===== src/rtl/grad_div_sequencer_if.sv =====
// Handshake and divider-operand bundle for grad_div_sequencer.
// slave: the sequencer itself. master: the environment (source, divider, consumer).
interface grad_div_sequencer_if;
  logic        in_valid;
  logic        in_ready;
  logic [15:0] gradh;
  logic [15:0] gradv;
  logic [23:0] dvdnd;
  logic [15:0] dvisor;
  logic [7:0]  q_in;
  logic [15:0] r_in;
  logic        out_valid;
  logic        out_ready;
  logic [7:0]  ratio;
  logic [15:0] rem;
  logic        zero_f;
  logic        sat_f;
  logic        scaled_f;

  modport slave (
    input  in_valid, gradh, gradv, q_in, r_in, out_ready,
    output in_ready, dvdnd, dvisor, out_valid, ratio, rem, zero_f, sat_f, scaled_f
  );

  modport master (
    output in_valid, gradh, gradv, q_in, r_in, out_ready,
    input  in_ready, dvdnd, dvisor, out_valid, ratio, rem, zero_f, sat_f, scaled_f
  );
endinterface


===== src/rtl/grad_div_sequencer.sv =====
// Front/back end for an external combinational 24/16 divider: forms
// operands from a gradient pair, waits a settle window, captures q/r and
// presents ratio = 256*gh/(gh+gv) with zero/saturation/overflow handling.
module grad_div_sequencer #(
  parameter int SETTLE_CYCLES = 4  // 1..255
) (
  input logic                  clk,
  input logic                  rst,
  grad_div_sequencer_if.slave  bus
);

  localparam logic [1:0] ST_IDLE   = 2'd0;
  localparam logic [1:0] ST_SETTLE = 2'd1;
  localparam logic [1:0] ST_OUT    = 2'd2;

  localparam logic [7:0] CNT_LOAD = 8'(SETTLE_CYCLES - 1);

  logic [1:0]  state_q,    state_d;
  logic [7:0]  cnt_q,      cnt_d;
  logic [23:0] dvdnd_q,    dvdnd_d;
  logic [15:0] dvisor_q,   dvisor_d;
  logic [7:0]  ratio_q,    ratio_d;
  logic [15:0] rem_q,      rem_d;
  logic        zero_q,     zero_d;
  logic        sat_q,      sat_d;
  logic        scaled_q,   scaled_d;

  logic [16:0] sum;
  logic [15:0] h_op;
  logic [15:0] d_op;
  logic        accept;

  assign accept = (state_q == ST_IDLE) && bus.in_valid;

  // Operand formation: halve both operands when the sum overflows 16 bits
  // so the ratio is preserved and the divisor still fits.
  always_comb begin
    sum  = {1'b0, bus.gradh} + {1'b0, bus.gradv};
    h_op = bus.gradh;
    d_op = sum[15:0];
    if (sum[16]) begin
      h_op = bus.gradh >> 1;
      d_op = sum[16:1];
    end
  end

  // Next-state logic for FSM, settle counter, operands and results.
  always_comb begin
    state_d  = state_q;
    cnt_d    = cnt_q;
    dvdnd_d  = dvdnd_q;
    dvisor_d = dvisor_q;
    ratio_d  = ratio_q;
    rem_d    = rem_q;
    zero_d   = zero_q;
    sat_d    = sat_q;
    scaled_d = scaled_q;
    case (state_q)
      ST_IDLE: begin
        if (accept) begin
          zero_d   = (bus.gradh == 16'd0) && (bus.gradv == 16'd0);
          sat_d    = (bus.gradv == 16'd0) && (bus.gradh != 16'd0);
          scaled_d = sum[16];
          // Zero pair: keep the divider away from a zero divisor.
          if (zero_d) begin
            dvdnd_d  = 24'd0;
            dvisor_d = 16'd1;
          end else begin
            dvdnd_d  = {h_op, 8'h00};
            dvisor_d = d_op;
          end
          cnt_d   = CNT_LOAD;
          state_d = ST_SETTLE;
        end
      end
      ST_SETTLE: begin
        if (cnt_q == 8'd0) begin
          if (zero_q) begin
            ratio_d = 8'd0;
            rem_d   = 16'd0;
          end else if (sat_q) begin
            // gv==0 gives a true quotient of 256, which would truncate.
            ratio_d = 8'd255;
            rem_d   = 16'd0;
          end else begin
            ratio_d = bus.q_in;
            rem_d   = bus.r_in;
          end
          state_d = ST_OUT;
        end else begin
          cnt_d = cnt_q - 8'd1;
        end
      end
      ST_OUT: begin
        if (bus.out_ready) state_d = ST_IDLE;
      end
      default: state_d = ST_IDLE;
    endcase
  end

  // State registers with synchronous reset.
  always_ff @(posedge clk) begin
    if (rst) begin
      state_q  <= ST_IDLE;
      cnt_q    <= 8'd0;
      dvdnd_q  <= 24'd0;
      dvisor_q <= 16'd1;
      ratio_q  <= 8'd0;
      rem_q    <= 16'd0;
      zero_q   <= 1'b0;
      sat_q    <= 1'b0;
      scaled_q <= 1'b0;
    end else begin
      state_q  <= state_d;
      cnt_q    <= cnt_d;
      dvdnd_q  <= dvdnd_d;
      dvisor_q <= dvisor_d;
      ratio_q  <= ratio_d;
      rem_q    <= rem_d;
      zero_q   <= zero_d;
      sat_q    <= sat_d;
      scaled_q <= scaled_d;
    end
  end

  assign bus.in_ready  = (state_q == ST_IDLE);
  assign bus.out_valid = (state_q == ST_OUT);
  assign bus.dvdnd     = dvdnd_q;
  assign bus.dvisor    = dvisor_q;
  assign bus.ratio     = ratio_q;
  assign bus.rem       = rem_q;
  assign bus.zero_f    = zero_q;
  assign bus.sat_f     = sat_q;
  assign bus.scaled_f  = scaled_q;

endmodule


===== src/flat_wrapper.sv =====
// flat-port wrapper written by rule: the top's interface ports become plain ports
module grad_div_sequencer_flat 
#(
  parameter int SETTLE_CYCLES = 4           
)
  (clk, rst, bus_in_valid, bus_gradh, bus_gradv, bus_q_in, bus_r_in, bus_out_ready, bus_in_ready, bus_dvdnd, bus_dvisor, bus_out_valid, bus_ratio, bus_rem, bus_zero_f, bus_sat_f, bus_scaled_f);
  grad_div_sequencer_if bus_i ();
  input logic clk;
  input logic rst;
  input wire logic [$bits(bus_i.in_valid)-1:0] bus_in_valid;
  input wire logic [$bits(bus_i.gradh)-1:0] bus_gradh;
  input wire logic [$bits(bus_i.gradv)-1:0] bus_gradv;
  input wire logic [$bits(bus_i.q_in)-1:0] bus_q_in;
  input wire logic [$bits(bus_i.r_in)-1:0] bus_r_in;
  input wire logic [$bits(bus_i.out_ready)-1:0] bus_out_ready;
  output wire logic [$bits(bus_i.in_ready)-1:0] bus_in_ready;
  output wire logic [$bits(bus_i.dvdnd)-1:0] bus_dvdnd;
  output wire logic [$bits(bus_i.dvisor)-1:0] bus_dvisor;
  output wire logic [$bits(bus_i.out_valid)-1:0] bus_out_valid;
  output wire logic [$bits(bus_i.ratio)-1:0] bus_ratio;
  output wire logic [$bits(bus_i.rem)-1:0] bus_rem;
  output wire logic [$bits(bus_i.zero_f)-1:0] bus_zero_f;
  output wire logic [$bits(bus_i.sat_f)-1:0] bus_sat_f;
  output wire logic [$bits(bus_i.scaled_f)-1:0] bus_scaled_f;
  assign bus_i.in_valid = bus_in_valid;
  assign bus_i.gradh = bus_gradh;
  assign bus_i.gradv = bus_gradv;
  assign bus_i.q_in = bus_q_in;
  assign bus_i.r_in = bus_r_in;
  assign bus_i.out_ready = bus_out_ready;
  assign bus_in_ready = bus_i.in_ready;
  assign bus_dvdnd = bus_i.dvdnd;
  assign bus_dvisor = bus_i.dvisor;
  assign bus_out_valid = bus_i.out_valid;
  assign bus_ratio = bus_i.ratio;
  assign bus_rem = bus_i.rem;
  assign bus_zero_f = bus_i.zero_f;
  assign bus_sat_f = bus_i.sat_f;
  assign bus_scaled_f = bus_i.scaled_f;
  grad_div_sequencer #(.SETTLE_CYCLES(SETTLE_CYCLES)) u_core (.clk(clk), .rst(rst), .bus(bus_i));
endmodule

===== config.mk =====
export PLATFORM = ihp-sg13g2
export DESIGN_NAME = grad_div_sequencer_flat
export DESIGN_NICKNAME = d
export VERILOG_FILES = /design/src/rtl/grad_div_sequencer_if.sv /design/src/rtl/grad_div_sequencer.sv /design/src/flat_wrapper.sv
export SDC_FILE = /design/constraint.sdc
export NUM_CORES = 1
export LEC_CHECK = 0
export BUFFER_PORTS_ARGS = -buffer_cell sg13g2_buf_2
export CAP_MARGIN = 40
export CORE_UTILIZATION = 53
export DETAILED_ROUTE_END_ITERATION = 6
export HOLD_SLACK_MARGIN = 0.06
export PLACE_DENSITY_LB_ADDON = 0.3
export SYNTH_ARGS = -nofsm -noshare
export SYNTH_HDL_FRONTEND = slang
export SYNTH_SLANG_ARGS = --single-unit

===== constraint.sdc =====
create_clock -name clk -period 2.39 [get_ports clk]
set_input_delay 0.1195 -clock clk [delete_from_list [all_inputs] [get_ports clk]]
set_output_delay 0.1195 -clock clk [all_outputs]
set_load 0.03 [all_outputs]

# Word level (Yosys, flattened, before mapping)
# Index checks and enable logic that the tools add are counted.
# Widths: inputs -> output; s select.
dict set report totals {
  regBits 77
  in_bits 60
  out_inout_bits 69
  elab_cells 45
}
dict set report classes {
  add_sub_neg 2
  eq_ne 6
  n_mux 15
  reduce_logical 13
}
# cell n
set op_table {}
lappend op_table {{$mux 16} 5}
lappend op_table {{$logic_not 16->1} 2}
lappend op_table {{$mux 8} 4}
lappend op_table {{$mux 24} 1}
lappend op_table {{$add 16x16->17} 1}
lappend op_table {{$pmux 8 s2} 1}
lappend op_table {{$reduce_bool 16->1} 1}
lappend op_table {{$logic_not 8->1} 1}
lappend op_table {{$sub 8x1->8 const B} 1}
lappend op_table {{$mux 2} 3}
lappend op_table {{$pmux 2 s3} 1}
lappend op_table {{$reduce_and 3->1} 2}
lappend op_table {{$ne 2x1->1 const B} 2}
lappend op_table {{$ne 2x2->1 const B} 2}
lappend op_table {{$reduce_and 2->1} 2}
lappend op_table {{$logic_and 1x1->1} 3}
lappend op_table {{$eq 2x1->1 const B} 1}
lappend op_table {{$eq 2x2->1 const B} 1}
lappend op_table {{$logic_not 2->1} 1}
lappend op_table {{$reduce_bool 2->1} 1}

# Logic depth before layout (Yosys ltp)
# Gate-level depths: netlist of the first run.
dict set report depth {
  word_depth 4
  depth_mapped 13
  mapped_depth_nobuf 10
}

# Least setup slack after synthesis of the first run
# Ideal clock, no wire load.
dict set report synth_path {
  path_kind {in2reg}
  start {in bus_gradv[2]}
  end {reg u_core.dvdnd_q[11] (netlist: u_core.bus.dvdnd[11])}
  setup_time_ns 0.126
  arrival_time_ns 1.567
  required_time_ns 2.264
  path_slack_ns 0.698
  cell_stages 12
  n_path_buf 3
  path_cell_list {buf_4 -> a21o_1 -> a221oi_1 -> or3_2 -> a21o_2 -> a221oi_1 -> or3_1 -> buf_2 -> buf_2 -> mux2_1 -> nor2_1 -> nor3_1}
}
dict set report synth_between {
  elab_chain_cells 3
  word_cells_on_any_way 5
  classes_between {add/sub: 1; mux: 2; reduce/logical: 2}
}
# element line_no
set synth_lines {}
lappend synth_lines {{from (decl)} flat_wrapper.sv:12} ;# input wire logic [$bits(bus_i.gradv)-1:0] bus_gradv;
lappend synth_lines {{$add 16x16->17 / $logic_not 16->1 (equally long branches)} {grad_div_sequencer.sv:38, grad_div_sequencer.sv:61}}
lappend synth_lines {{$mux 16 / $logic_and 1x1->1 (equally long branches)} {grad_div_sequencer.sv:41, grad_div_sequencer.sv:61}}
lappend synth_lines {{$mux 24 *} grad_div_sequencer.sv:65} ;# if (zero_d) begin
lappend synth_lines {{to (signal assigned)} grad_div_sequencer.sv:116} ;# dvdnd_q <= dvdnd_d;
lappend synth_lines {{to (decl)} grad_div_sequencer.sv:20} ;# logic [23:0] dvdnd_q, dvdnd_d;
# Every way passes the cells marked *; elsewhere a longest branch is shown, timed or not.
# A chain may end at the register's enable or synchronous reset.

# Worst setup path after layout of the first run
dict set report layout_path {
  start {in bus_gradh[2]}
  end {reg u_core.dvisor_q[11] (netlist: u_core.bus.dvisor[11])}
}
dict set report layout_between {
  elab_chain_cells 3
  word_cells_on_any_way 5
  classes_between {add/sub: 1; mux: 2; reduce/logical: 2}
}
# element line_no
set layout_lines {}
lappend layout_lines {{from (decl)} flat_wrapper.sv:11} ;# input wire logic [$bits(bus_i.gradh)-1:0] bus_gradh;
lappend layout_lines {{$add 16x16->17 / $logic_not 16->1 (equally long branches)} {grad_div_sequencer.sv:38, grad_div_sequencer.sv:61}}
lappend layout_lines {{$mux 16 / $logic_and 1x1->1 (equally long branches)} {grad_div_sequencer.sv:41, grad_div_sequencer.sv:61}}
lappend layout_lines {{$mux 16 *} grad_div_sequencer.sv:65}
lappend layout_lines {{to (signal assigned)} grad_div_sequencer.sv:117} ;# dvisor_q <= dvisor_d;
lappend layout_lines {{to (decl)} grad_div_sequencer.sv:21} ;# logic [15:0] dvisor_q, dvisor_d;
# Marked as above.

==> results.ini, run 1 <==
[sta]
finalWorstPathRequiredPeriod_ns=1.88
totalNegativeSetupSlack_ns=0
pins_over_their_fanout_limit=1
max_freq_mhz=532
setup_violations=0
finalHoldViolCount=0
timing_worst_slew_pin_value_ns=0.331
slew_headroom_pct=86.8
layout_worst_path_cycle_share_pct=78.6
grt_setup_unrepaired=no
slew_violations=0
worst_clock_skew_ns=0.00818

[cts]
cts_post_setup_buffers_inserted=0
tritoncts_clock_tree=done
cts_num_sinks=69
cts.reportedPaths.clkPinSlew_ns=0.03
numCtsBuffers=17
clock_tree.root_cell=sg13g2_buf_4
clk_path_buf_depth=2
clock_tree.htree_level_count=4
ctsHoldBuffers=25
worst_skew_pair.late_latency_ns=0.33
cts_repair_resize_count=0

[floorplanning]
chipWidth_um=158
io_pins=129
initial_core_utilization_pct=54.0
tapcell.inserted=0
core_footprint_um2=14800
die_area_um2=24900
placementRows=32
die_y_um=158

[route]
detail_route.wl_per_cell_um=23.1
route.vias.total=4499
metal4WireLength_um=788
detailedRoute.firstIterationViolations=337
route.detailed.drc=0
detailroute.wirelength.metal3_um=8000
detail_route.first_pass.iterations=4
drt-metal2-wl_um=9500
detail_route.wirelength_um=18300
maxUsedRoutingLayer=Metal4
postRouteAntennaNets=0
via_per_inst=5.67

[power_and_ir_drop]
post-layout-total-power_mw=3.32
peakVddDrop_uv=4370
netSwitchingFraction_pct=24.5
pwr-share-comb_pct=21.4
total_switching_power_mw=0.812
cell_pwr_density_nw_per_um2=322
clockPowerShare_pct=25.9
p_int_mw=2.50
power_frac_seq_pct=52.7
total_leakage_power_nw=340

[global_routing]
grt-ovfl-total=0
grt_usage_pct=10.0
first_global_vias=4461
grt_pass1_wl_um=28700
pin_count_of_the_biggest_net_entering_global_routing=17
grt_antenna_before_repair=0

[setup_path]
critical_path_start=bus_gradh[2]
worst-setup-path-type=in2reg
worst_setup_path_endpoint=u_core.bus.dvisor[11]$_SDFFE_PP0P_
regToRegStartpoint=u_core.cnt_q[0]$_SDFFE_PP0P_
cp.required_ns=2.59
cp_max_fo=8
worst_r2r_setup_slack_ns=0.77
crit_path_end_kind=flop
data_arrival_time_of_the_critical_path_ns=2.08
startpoint_type=primary input
rr_worst_depth=7
reg2reg_to=u_core.bus.rem[11]$_SDFFE_PP0P_

[logic_synthesis]
yosys_register_bits=69
synth-warning-count=1
synth.largest_area_cell=sg13g2_dfrbpq_1
synth.top_cells.by_area=sg13g2_dfrbpq_1 42%, sg13g2_nor2_1 7.8%, sg13g2_a21oi_1 6.9%
synthDominantCellAreaShare_pct=42.3
synth_cell_types=34
synth_most_common_cell=sg13g2_nor2_1
netlist_area_um2=7990
sequential_element_share_of_the_synthesized_area_pct=42.3
post_synth_inst_count=563
avgSynthCellArea_um2=14.2
post_synth_top_flop=sg13g2_dfrbpq_1
netlist_top_cells_count=86 x sg13g2_nor2_1, 69 x sg13g2_dfrbpq_1, 61 x sg13g2_a21oi_1

[placed_design]
numPortBuffers=120
dp.cells=740
gp_congestion=0.522
dpl.hpwl_um=14300

[run_status]
failed_checks=fanout limit
run_status=complete, but fails checks

[cells_and_area]
insertedDiodeCount=0
nNetsFinal=844
area.growth.synth_to_final_pct=28.9
post_route_cells_drive_above_1_share_pct=17.8
finish.cell_count_without_fillers=793

[hold_path]
worst_hold_path_type=in2reg
holdPathStages=5

[job]
drv_cap=0

[sequential cells by signal, indices dropped and copies added (netlist names)]
signal and flops:
u_core.bus.dvdnd 16, u_core.bus.zero_f 1, u_core.state_q 2, u_core.bus.rem 16, u_core.bus.sat_f 1, u_core.bus.dvisor 16, u_core.bus.ratio 8, u_core.bus.scaled_f 1
u_core.cnt_q 8
[final cells by class]
type                    count  area (µm²)
clock buffers              17         392
clock inverters            11        59.9
fillers                   738        4510
inverters                  13        70.8
multi-input cells         418        4030
flip-flops and latches     69        3380
tie cells                  77         559
repair buffers            188        1810
[routing by layer]
metal   up-vias  track usage, %
Metal3      129            15.3
Metal2     2047            25.9
Metal1     2323               -
Metal4        0           0.129
Metal5        -               0
[how the worst min path moves through the flow]
| stage | to | slack [ns] | from |
|---|---|---|---|
| final | u_core.bus.ratio[3]$_SDFFE_PP0P_ | 0.08 | bus_q_in[3] |
| after global routing | u_core.bus.ratio[3]$_SDFFE_PP0P_ | 0.07 | bus_q_in[3] |
| after CTS | u_core.bus.ratio[3]$_SDFFE_PP0P_ | 0.07 | bus_q_in[3] |
| after detailed placement | u_core.bus.rem[2]$_SDFFE_PP0P_ | 0.28 | u_core.bus.rem[2]$_SDFFE_PP0P_ |
| after global placement | u_core.cnt_q[7]$_SDFFE_PP0P_ | 0.28 | u_core.cnt_q[7]$_SDFFE_PP0P_ |
| after floorplan | u_core.bus.rem[0]$_SDFFE_PP0P_ | 0.23 | bus_r_in[0] |
[kinds of logic after synthesis]
family / share of synthesized area (%)
other cells: 0.182
simple gates: 27.9
compound gates: 13.6
xor+xnor: 4.54
buf+inv: 7.06
flops: 42.3
mux: 4.32
[critical path, stage by stage]
cell	delay (ns)
sg13g2_buf_2	0.08
sg13g2_buf_1	0.15
sg13g2_nor3_1	0.07
sg13g2_or3_1	0.19
sg13g2_or3_2	0.20
sg13g2_a21o_2	0.17
sg13g2_a221oi_1	0.25
sg13g2_or3_1	0.25
sg13g2_buf_1	0.15
sg13g2_a21oi_1	0.08
sg13g2_a221oi_1	0.16
sg13g2_a221oi_1	0.11
sg13g2_o21ai_1	0.10
[metrics by stage]
| step | hold WS (ns) | utilization [%] | instance area (µm²) | setup slack, ns |
|---|---|---|---|---|
| floorplan | 0.233 | - | 8530 | 0.698 |
| global placement | 0.279 | 63.8 | 9440 | 0.421 |
| detailed placement | 0.285 | 63.8 | 9440 | 0.239 |
| CTS | 0.0680 | 69.6 | 10300 | 0.579 |
| global route | 0.0717 | 69.6 | 10300 | 0.433 |
| finish | 0.0824 | 69.6 | 10300 | 0.512 |
[cells in the final DEF, fill, tap and decap left out, types with 6 or more instances in the layout]
master / netlist / final
sg13g2_mux2_1: 19 / 19
sg13g2_xor2_1: 11 / 11
sg13g2_buf_1: 50 / 43
sg13g2_buf_2: 7 / 120
sg13g2_or3_1: 9 / 9
sg13g2_tiehi: 1 / 69
sg13g2_a21o_1: 6 / 6
sg13g2_xnor2_1: 14 / 14
sg13g2_nand2_1: 48 / 48
sg13g2_or2_1: 10 / 10
sg13g2_nor3_1: 40 / 40
sg13g2_and2_1: 13 / 13
sg13g2_buf_8: 1 / 16
sg13g2_inv_1: 13 / 24
sg13g2_dlygate4sd3_1: 0 / 25
sg13g2_nor2b_1: 9 / 9
sg13g2_dfrbpq_1: 69 / 69
sg13g2_a21oi_1: 61 / 61
sg13g2_o21ai_1: 30 / 30
sg13g2_nor2_1: 86 / 86
sg13g2_nor4_1: 6 / 6
sg13g2_nand3_1: 27 / 27
sg13g2_tielo: 1 / 8
sg13g2_a221oi_1: 9 / 9
[power groups by stage]
| stage | Sequential, mW | Clock (mW) | Combinational [mW] |
|---|---|---|---|
| 6_report | 1.75 | 0.861 | 0.710 |
| 5_1_grt | 1.75 | 0.928 | 0.780 |
| 4_1_cts | 1.75 | 0.878 | 0.705 |
| 3_5_place_dp | 1.76 | 0 | 0.677 |
| 3_3_place_gp | 1.76 | 0 | 0.663 |
| 2_1_floorplan | 1.84 | 0 | 0.388 |
Power figures use the tool's default switching activity.
==> run 2: changes to the inputs <==
CORE_UTILIZATION = 49   (was 53)
clock period = 1.6 ns   (was 2.39 ns; I/O delays follow)
==> run 2 against run 1 <==
The run still ends with fanout limit unresolved. Global-route usage up 0.097 points. Critical endpoint is now u_core.bus.rem[3]$_SDFFE_PP0P_. Sequential share of layout area down 1.4 points. Final cell count up 6.4%. Sequential power up 50%. Setup slack worse by 0.38 ns. Clock-buffer cell count unchanged. Combinational power up 61%. Register-to-register slack worse by 0.64 ns. Sequential cell count unchanged. Cell area up 4.5%. Power up 51%.
==> results.ini, run 2 (synthesized netlist as in run 1, its figures left out) <==
[global_routing]
grt-ovfl-total=0
first_global_vias=4692
grt_pass1_wl_um=30900
pin_count_of_the_biggest_net_entering_global_routing=17
grt_usage_pct=10.1
grt_antenna_before_repair=0

[power_and_ir_drop]
netSwitchingFraction_pct=24.4
peakVddDrop_uv=5060
cell_pwr_density_nw_per_um2=467
p_int_mw=3.80
power_frac_seq_pct=52.0
total_leakage_power_nw=380
total_switching_power_mw=1.23
clockPowerShare_pct=25.3
pwr-share-comb_pct=22.7

[route]
route.vias.total=4735
detail_route.first_pass.iterations=4
detailedRoute.firstIterationViolations=340
detail_route.wirelength_um=19700
detail_route.wl_per_cell_um=23.3
route.detailed.drc=0
via_per_inst=5.61
postRouteAntennaNets=0

[sta]
layout_worst_path_cycle_share_pct=91.7
worst_clock_skew_ns=0.00689
slew_headroom_pct=88.2
setup_violations=0
finalHoldViolCount=0
slew_violations=0
timing_worst_slew_pin_value_ns=0.296
max_freq_mhz=682
final.setup.worst_slack_ns=0.133
finalWorstPathRequiredPeriod_ns=1.47
pins_over_their_fanout_limit=1
grt_setup_unrepaired=no

[floorplanning]
io_pins=129
placementRows=33
core_footprint_um2=15900
tapcell.inserted=0
initial_core_utilization_pct=50.3
die_y_um=163
chipWidth_um=163
die_area_um2=26500

[cells_and_area]
final_common_cell=sg13g2_buf_2
fill_cells=815
final_core_utilization_pct=67.9
ff_latch_area_um2=3380
area.growth.synth_to_final_pct=34.8
nNetsFinal=895
insertedDiodeCount=0
post_route_cells_drive_above_1_share_pct=18.1
multi_input_combinational_cell_area_um2=4040
layout.cells.most_common_list=125 x sg13g2_buf_2, 86 x sg13g2_nor2_1, 83 x sg13g2_buf_1

[placed_design]
gp_congestion=0.525
dpl.hpwl_um=15300
numPortBuffers=120
detailedPlace.worstSlack_ns=-0.149

[cts]
clk_path_buf_depth=2
clock_tree.root_cell=sg13g2_buf_4
tritoncts_clock_tree=done
cts_num_sinks=69
cts_post_setup_buffers_inserted=0
clock_tree.htree_level_count=4
worst_skew_pair.late_latency_ns=0.33
cts.reportedPaths.clkPinSlew_ns=0.03
numCtsBuffers=17

[hold_path]
worst_hold_path_type=in2reg

[setup_path]
worst-setup-path-type=reg2reg
cp.required_ns=1.79
crit_path_end_kind=flop
data_arrival_time_of_the_critical_path_ns=1.66
startpoint_type=flop
cp_max_fo=6

[run_status]
run_status=complete, but fails checks
failed_checks=fanout limit

[job]
drv_cap=0

[run 2: cell types whose count changed in the layout (fill, tap and decap cells not counted)]
cell / before / now
sg13g2_buf_1: 43 / 83
sg13g2_buf_2: 120 / 125
sg13g2_buf_8: 16 / 20
sg13g2_buf_4: 1 / 2
sg13g2_dlygate4sd3_1: 25 / 26
sg13g2_nand2_1: 48 / 47
sg13g2_nand2_2: 0 / 1
sg13g2_nor2b_1: 9 / 8
sg13g2_nor2b_2: 0 / 1
[run 2: final cells by class]
class | count | share of cell area [%]
inverters | 13 | 0.657
repair buffers | 239 | 21.1
clock inverters | 11 | 0.556
flip-flops and latches | 69 | 31.4
multi-input cells | 418 | 37.5
tie cells | 77 | 5.19
clock buffers | 17 | 3.64
[run 2: stage by stage]
stage / power [mW] / cell area [µm²] / instances / hold WS (ns) / TNS, ns
2_1_floorplan: 3.34 / 8580 / 638 / 0.194 / -0.0265
3_3_place_gp: 3.69 / 9880 / 790 / 0.259 / -0.168
6_report: 5.02 / 10800 / 844 / 0.0827 / 0
5_1_grt: 5.25 / 10800 / 844 / 0.0714 / 0
3_5_place_dp: 3.72 / 9880 / 790 / 0.266 / -2.11
4_1_cts: 5.04 / 10800 / 844 / 0.0689 / 0
[run 2: per-layer routing]
metal	track usage, %	vias to the layer above	share of wire (%)	wire length (µm)
Metal1	-	2438	-	-
Metal2	26.8	2163	54	10600
Metal3	14.9	134	42	8270
Metal4	0.243	0	4.1	801
Metal5	0	-	0	0
[run 2: path summary, 6_finish.rpt]
kind | slack (ns) | end | startpoint | cells past startpoint
setup / recovery | 0.13 | u_core.bus.rem[3]$_SDFFE_PP0P_ | u_core.cnt_q[0]$_SDFFE_PP0P_ | 7
hold / removal | 0.08 | u_core.bus.dvdnd[21]$_SDFFE_PP0P_ | bus_gradh[13] | 5
setup reg to reg | 0.13 | u_core.bus.rem[3]$_SDFFE_PP0P_ | u_core.cnt_q[0]$_SDFFE_PP0P_ | 7
hold reg to reg | 0.29 | u_core.bus.dvdnd[22]$_SDFFE_PP0P_ | u_core.bus.dvdnd[22]$_SDFFE_PP0P_ | 2
[run 2: critical path, stage by stage, from the launching register on]
cell and delay (ns):
sg13g2_dfrbpq_1 0.22, sg13g2_or4_1 0.24, sg13g2_nor3_1 0.19, sg13g2_nand2_2 0.12
sg13g2_nor2b_2 0.12, sg13g2_buf_1 0.18, sg13g2_nand3_1 0.14, sg13g2_a21oi_1 0.13
[run 2: timing repair]
item,CTS,global route
hold buffers,26,0
endpoints found under the setup margin,0,8
hold endpoints to repair,29,0
gates resized for setup,0,2
[run 2: power groups by stage]
| stage | combinational (mW) | clock, mW | sequential, mW |
|---|---|---|---|
| after floorplan | 0.586 | 0 | 2.75 |
| after global placement | 1.06 | 0 | 2.63 |
| after detailed placement | 1.08 | 0 | 2.64 |
| after CTS | 1.12 | 1.30 | 2.61 |
| after global routing | 1.24 | 1.38 | 2.63 |
| final | 1.14 | 1.27 | 2.62 |
==> run 3: changes to the inputs <==
PLACE_DENSITY_LB_ADDON = 0.12   (was 0.3)
==> run 3 against run 2 <==
The flow still finishes with violations (fanout limit). Sequential share of layout area is 0.069 points higher. Final cell count fell by 0.24%. Fmax up 2.6%. Clock-buffer cell count stayed put. Routed wire length decreased by 5.6%. Critical path depth grew 5. Sequential cell count did not move. Power decreased by 0.45%. Setup slack improved by 0.037 ns. Worst hold slack improved by 0.0050 ns. First-iteration DRC count shrank 18%. Sequential power barely moved. Largest power group unchanged.
==> results.ini, run 3 (synthesized netlist as in run 1, its figures left out) <==
[floorplanning]
core_footprint_um2=15900
die_y_um=163
placementRows=33
io_pins=129
die_area_um2=26500
tapcell.inserted=0
chipWidth_um=163
initial_core_utilization_pct=50.3

[route]
detail_route.wirelength_um=18600
route.vias.total=4528
detail_route.wl_per_cell_um=22.1
detailedRoute.firstIterationViolations=280
route.detailed.drc=0
postRouteAntennaNets=0
detailroute.wirelength.metal3_um=7940
detail_route.first_pass.iterations=4
metal4WireLength_um=329
via_per_inst=5.38
drt-metal2-wl_um=10300

[cts]
cts.reportedPaths.clkPinSlew_ns=0.03
cts_num_sinks=69
worst_skew_pair.late_latency_ns=0.33
clock_tree.htree_level_count=4
clk_path_buf_depth=2
cts_post_setup_buffers_inserted=0
numCtsBuffers=17
tritoncts_clock_tree=done
clock_tree.root_cell=sg13g2_buf_4

[sta]
finalHoldViolCount=0
worst_clock_skew_ns=0.00456
max_freq_mhz=699
timing_worst_slew_pin_value_ns=0.283
layout_worst_path_cycle_share_pct=89.4
pins_over_their_fanout_limit=1
finalWorstPathRequiredPeriod_ns=1.43
grt_setup_unrepaired=no
slew_headroom_pct=88.7
setup_violations=0
final.setup.worst_slack_ns=0.170
slew_violations=0

[setup_path]
worst_setup_path_endpoint=u_core.bus.dvisor[11]$_SDFFE_PP0P_
cp.required_ns=1.80
rr_worst_depth=7
worst-setup-path-type=in2reg
critical_path_start=bus_gradh[8]
crit_path_end_kind=flop
data_arrival_time_of_the_critical_path_ns=1.63
reg2reg_to=u_core.bus.rem[9]$_SDFFE_PP0P_
worst_r2r_setup_slack_ns=0.20
regToRegStartpoint=u_core.cnt_q[0]$_SDFFE_PP0P_
startpoint_type=primary input
cp_max_fo=8

[job]
drv_cap=0

[power_and_ir_drop]
total_switching_power_mw=1.20
peakVddDrop_uv=6660
total_leakage_power_nw=375
pwr-share-comb_pct=22.5
power_frac_seq_pct=52.2
p_int_mw=3.80
netSwitchingFraction_pct=24.1
clockPowerShare_pct=25.3
cell_pwr_density_nw_per_um2=465
post-layout-total-power_mw=5.00

[placed_design]
gp_congestion=0.520
dp.cells=788
dpl.hpwl_um=14800
dpl_cell_area_um2=9860
detailedPlace.worstSlack_ns=-0.130
numPortBuffers=120

[cells_and_area]
finish.cell_count_without_fillers=842
insertedDiodeCount=0
area.growth.synth_to_final_pct=34.5
post_route_cells_drive_above_1_share_pct=18.3
layout.cells.most_common_list=127 x sg13g2_buf_2, 86 x sg13g2_nor2_1, 79 x sg13g2_buf_1
final_core_utilization_pct=67.7
final_cell_area_um2=10700
final_common_cell=sg13g2_buf_2
nNetsFinal=893

[hold_path]
worst_hold_path_type=in2reg

[global_routing]
pin_count_of_the_biggest_net_entering_global_routing=17
grt_pass1_wl_um=30000
grt_antenna_before_repair=0
grt_usage_pct=9.77
grt-ovfl-total=0
first_global_vias=4701

[run_status]
failed_checks=fanout limit
run_status=complete, but fails checks

[run 3: cell count changes in the layout (fill, tap and decap cells not counted)]
cell and delta:
sg13g2_nand2_2 -1, sg13g2_buf_4 +1, sg13g2_buf_2 +2, sg13g2_nand2_1 +1, sg13g2_buf_8 -1, sg13g2_buf_1 -4
[run 3: what timing repair did]
item / 4_1_cts / 5_1_grt
gates resized for setup: 0 / 1
endpoints found under the hold margin: 29 / 0
hold buffers: 26 / 0
endpoints found under the setup margin: 0 / 9
[run 3: final cells by class]
class / instances / area (µm²)
Fill cell: 856 / 5120
Multi-Input combinational cell: 418 / 4030
Sequential cell: 69 / 3380
Timing Repair Buffer: 237 / 2250
Tie cell: 77 / 559
Clock buffer: 17 / 392
Inverter: 13 / 70.8
Clock inverter: 11 / 59.9
[run 3: worst min path at each step]
stage	from	end	slack, ns	cells after the start
6_report	bus_gradv[11]	u_core.bus.dvisor[11]$_SDFFE_PP0P_	0.09	3
5_1_grt	bus_gradv[11]	u_core.bus.dvisor[11]$_SDFFE_PP0P_	0.09	3
4_1_cts	bus_gradv[11]	u_core.bus.dvisor[11]$_SDFFE_PP0P_	0.07	3
3_5_place_dp	bus_r_in[4]	u_core.bus.rem[4]$_SDFFE_PP0P_	0.27	3
3_3_place_gp	bus_r_in[4]	u_core.bus.rem[4]$_SDFFE_PP0P_	0.26	3
2_1_floorplan	bus_r_in[0]	u_core.bus.rem[0]$_SDFFE_PP0P_	0.19	2
[run 3: metrics by stage]
stage / setup TNS [ns] / hold WS (ns)
6_report: 0 / 0.0876
5_1_grt: 0 / 0.0851
4_1_cts: 0 / 0.0665
3_5_place_dp: -1.50 / 0.268
3_3_place_gp: -0.103 / 0.260
2_1_floorplan: -0.0265 / 0.194
[run 3: worst max-delay path, stage by stage]
cell,delay [ns]
sg13g2_buf_2,0.08
sg13g2_and2_1,0.11
sg13g2_a21oi_1,0.09
sg13g2_o21ai_1,0.08
sg13g2_a221oi_1,0.27
sg13g2_a221oi_1,0.20
sg13g2_nor3_2,0.15
sg13g2_buf_4,0.15
sg13g2_nand2_1,0.05
sg13g2_a221oi_1,0.14
sg13g2_a221oi_1,0.11
sg13g2_o21ai_1,0.10
[run 3: routing by layer]
layer	vias to the layer above	share of wire [%]	GRT usage (%)
Metal1	2422	-	-
Metal3	81	43	15.0
Metal4	0	1.8	0
Metal5	-	0	0
Metal2	2025	56	25.3
[run 3: power by group through the flow]
stage	clock [mW]	sequential, mW	combinational [mW]
global route	1.38	2.62	1.24
detailed placement	0	2.63	1.08
CTS	1.30	2.61	1.12
finish	1.26	2.61	1.13
global placement	0	2.63	1.06
floorplan	0	2.75	0.586
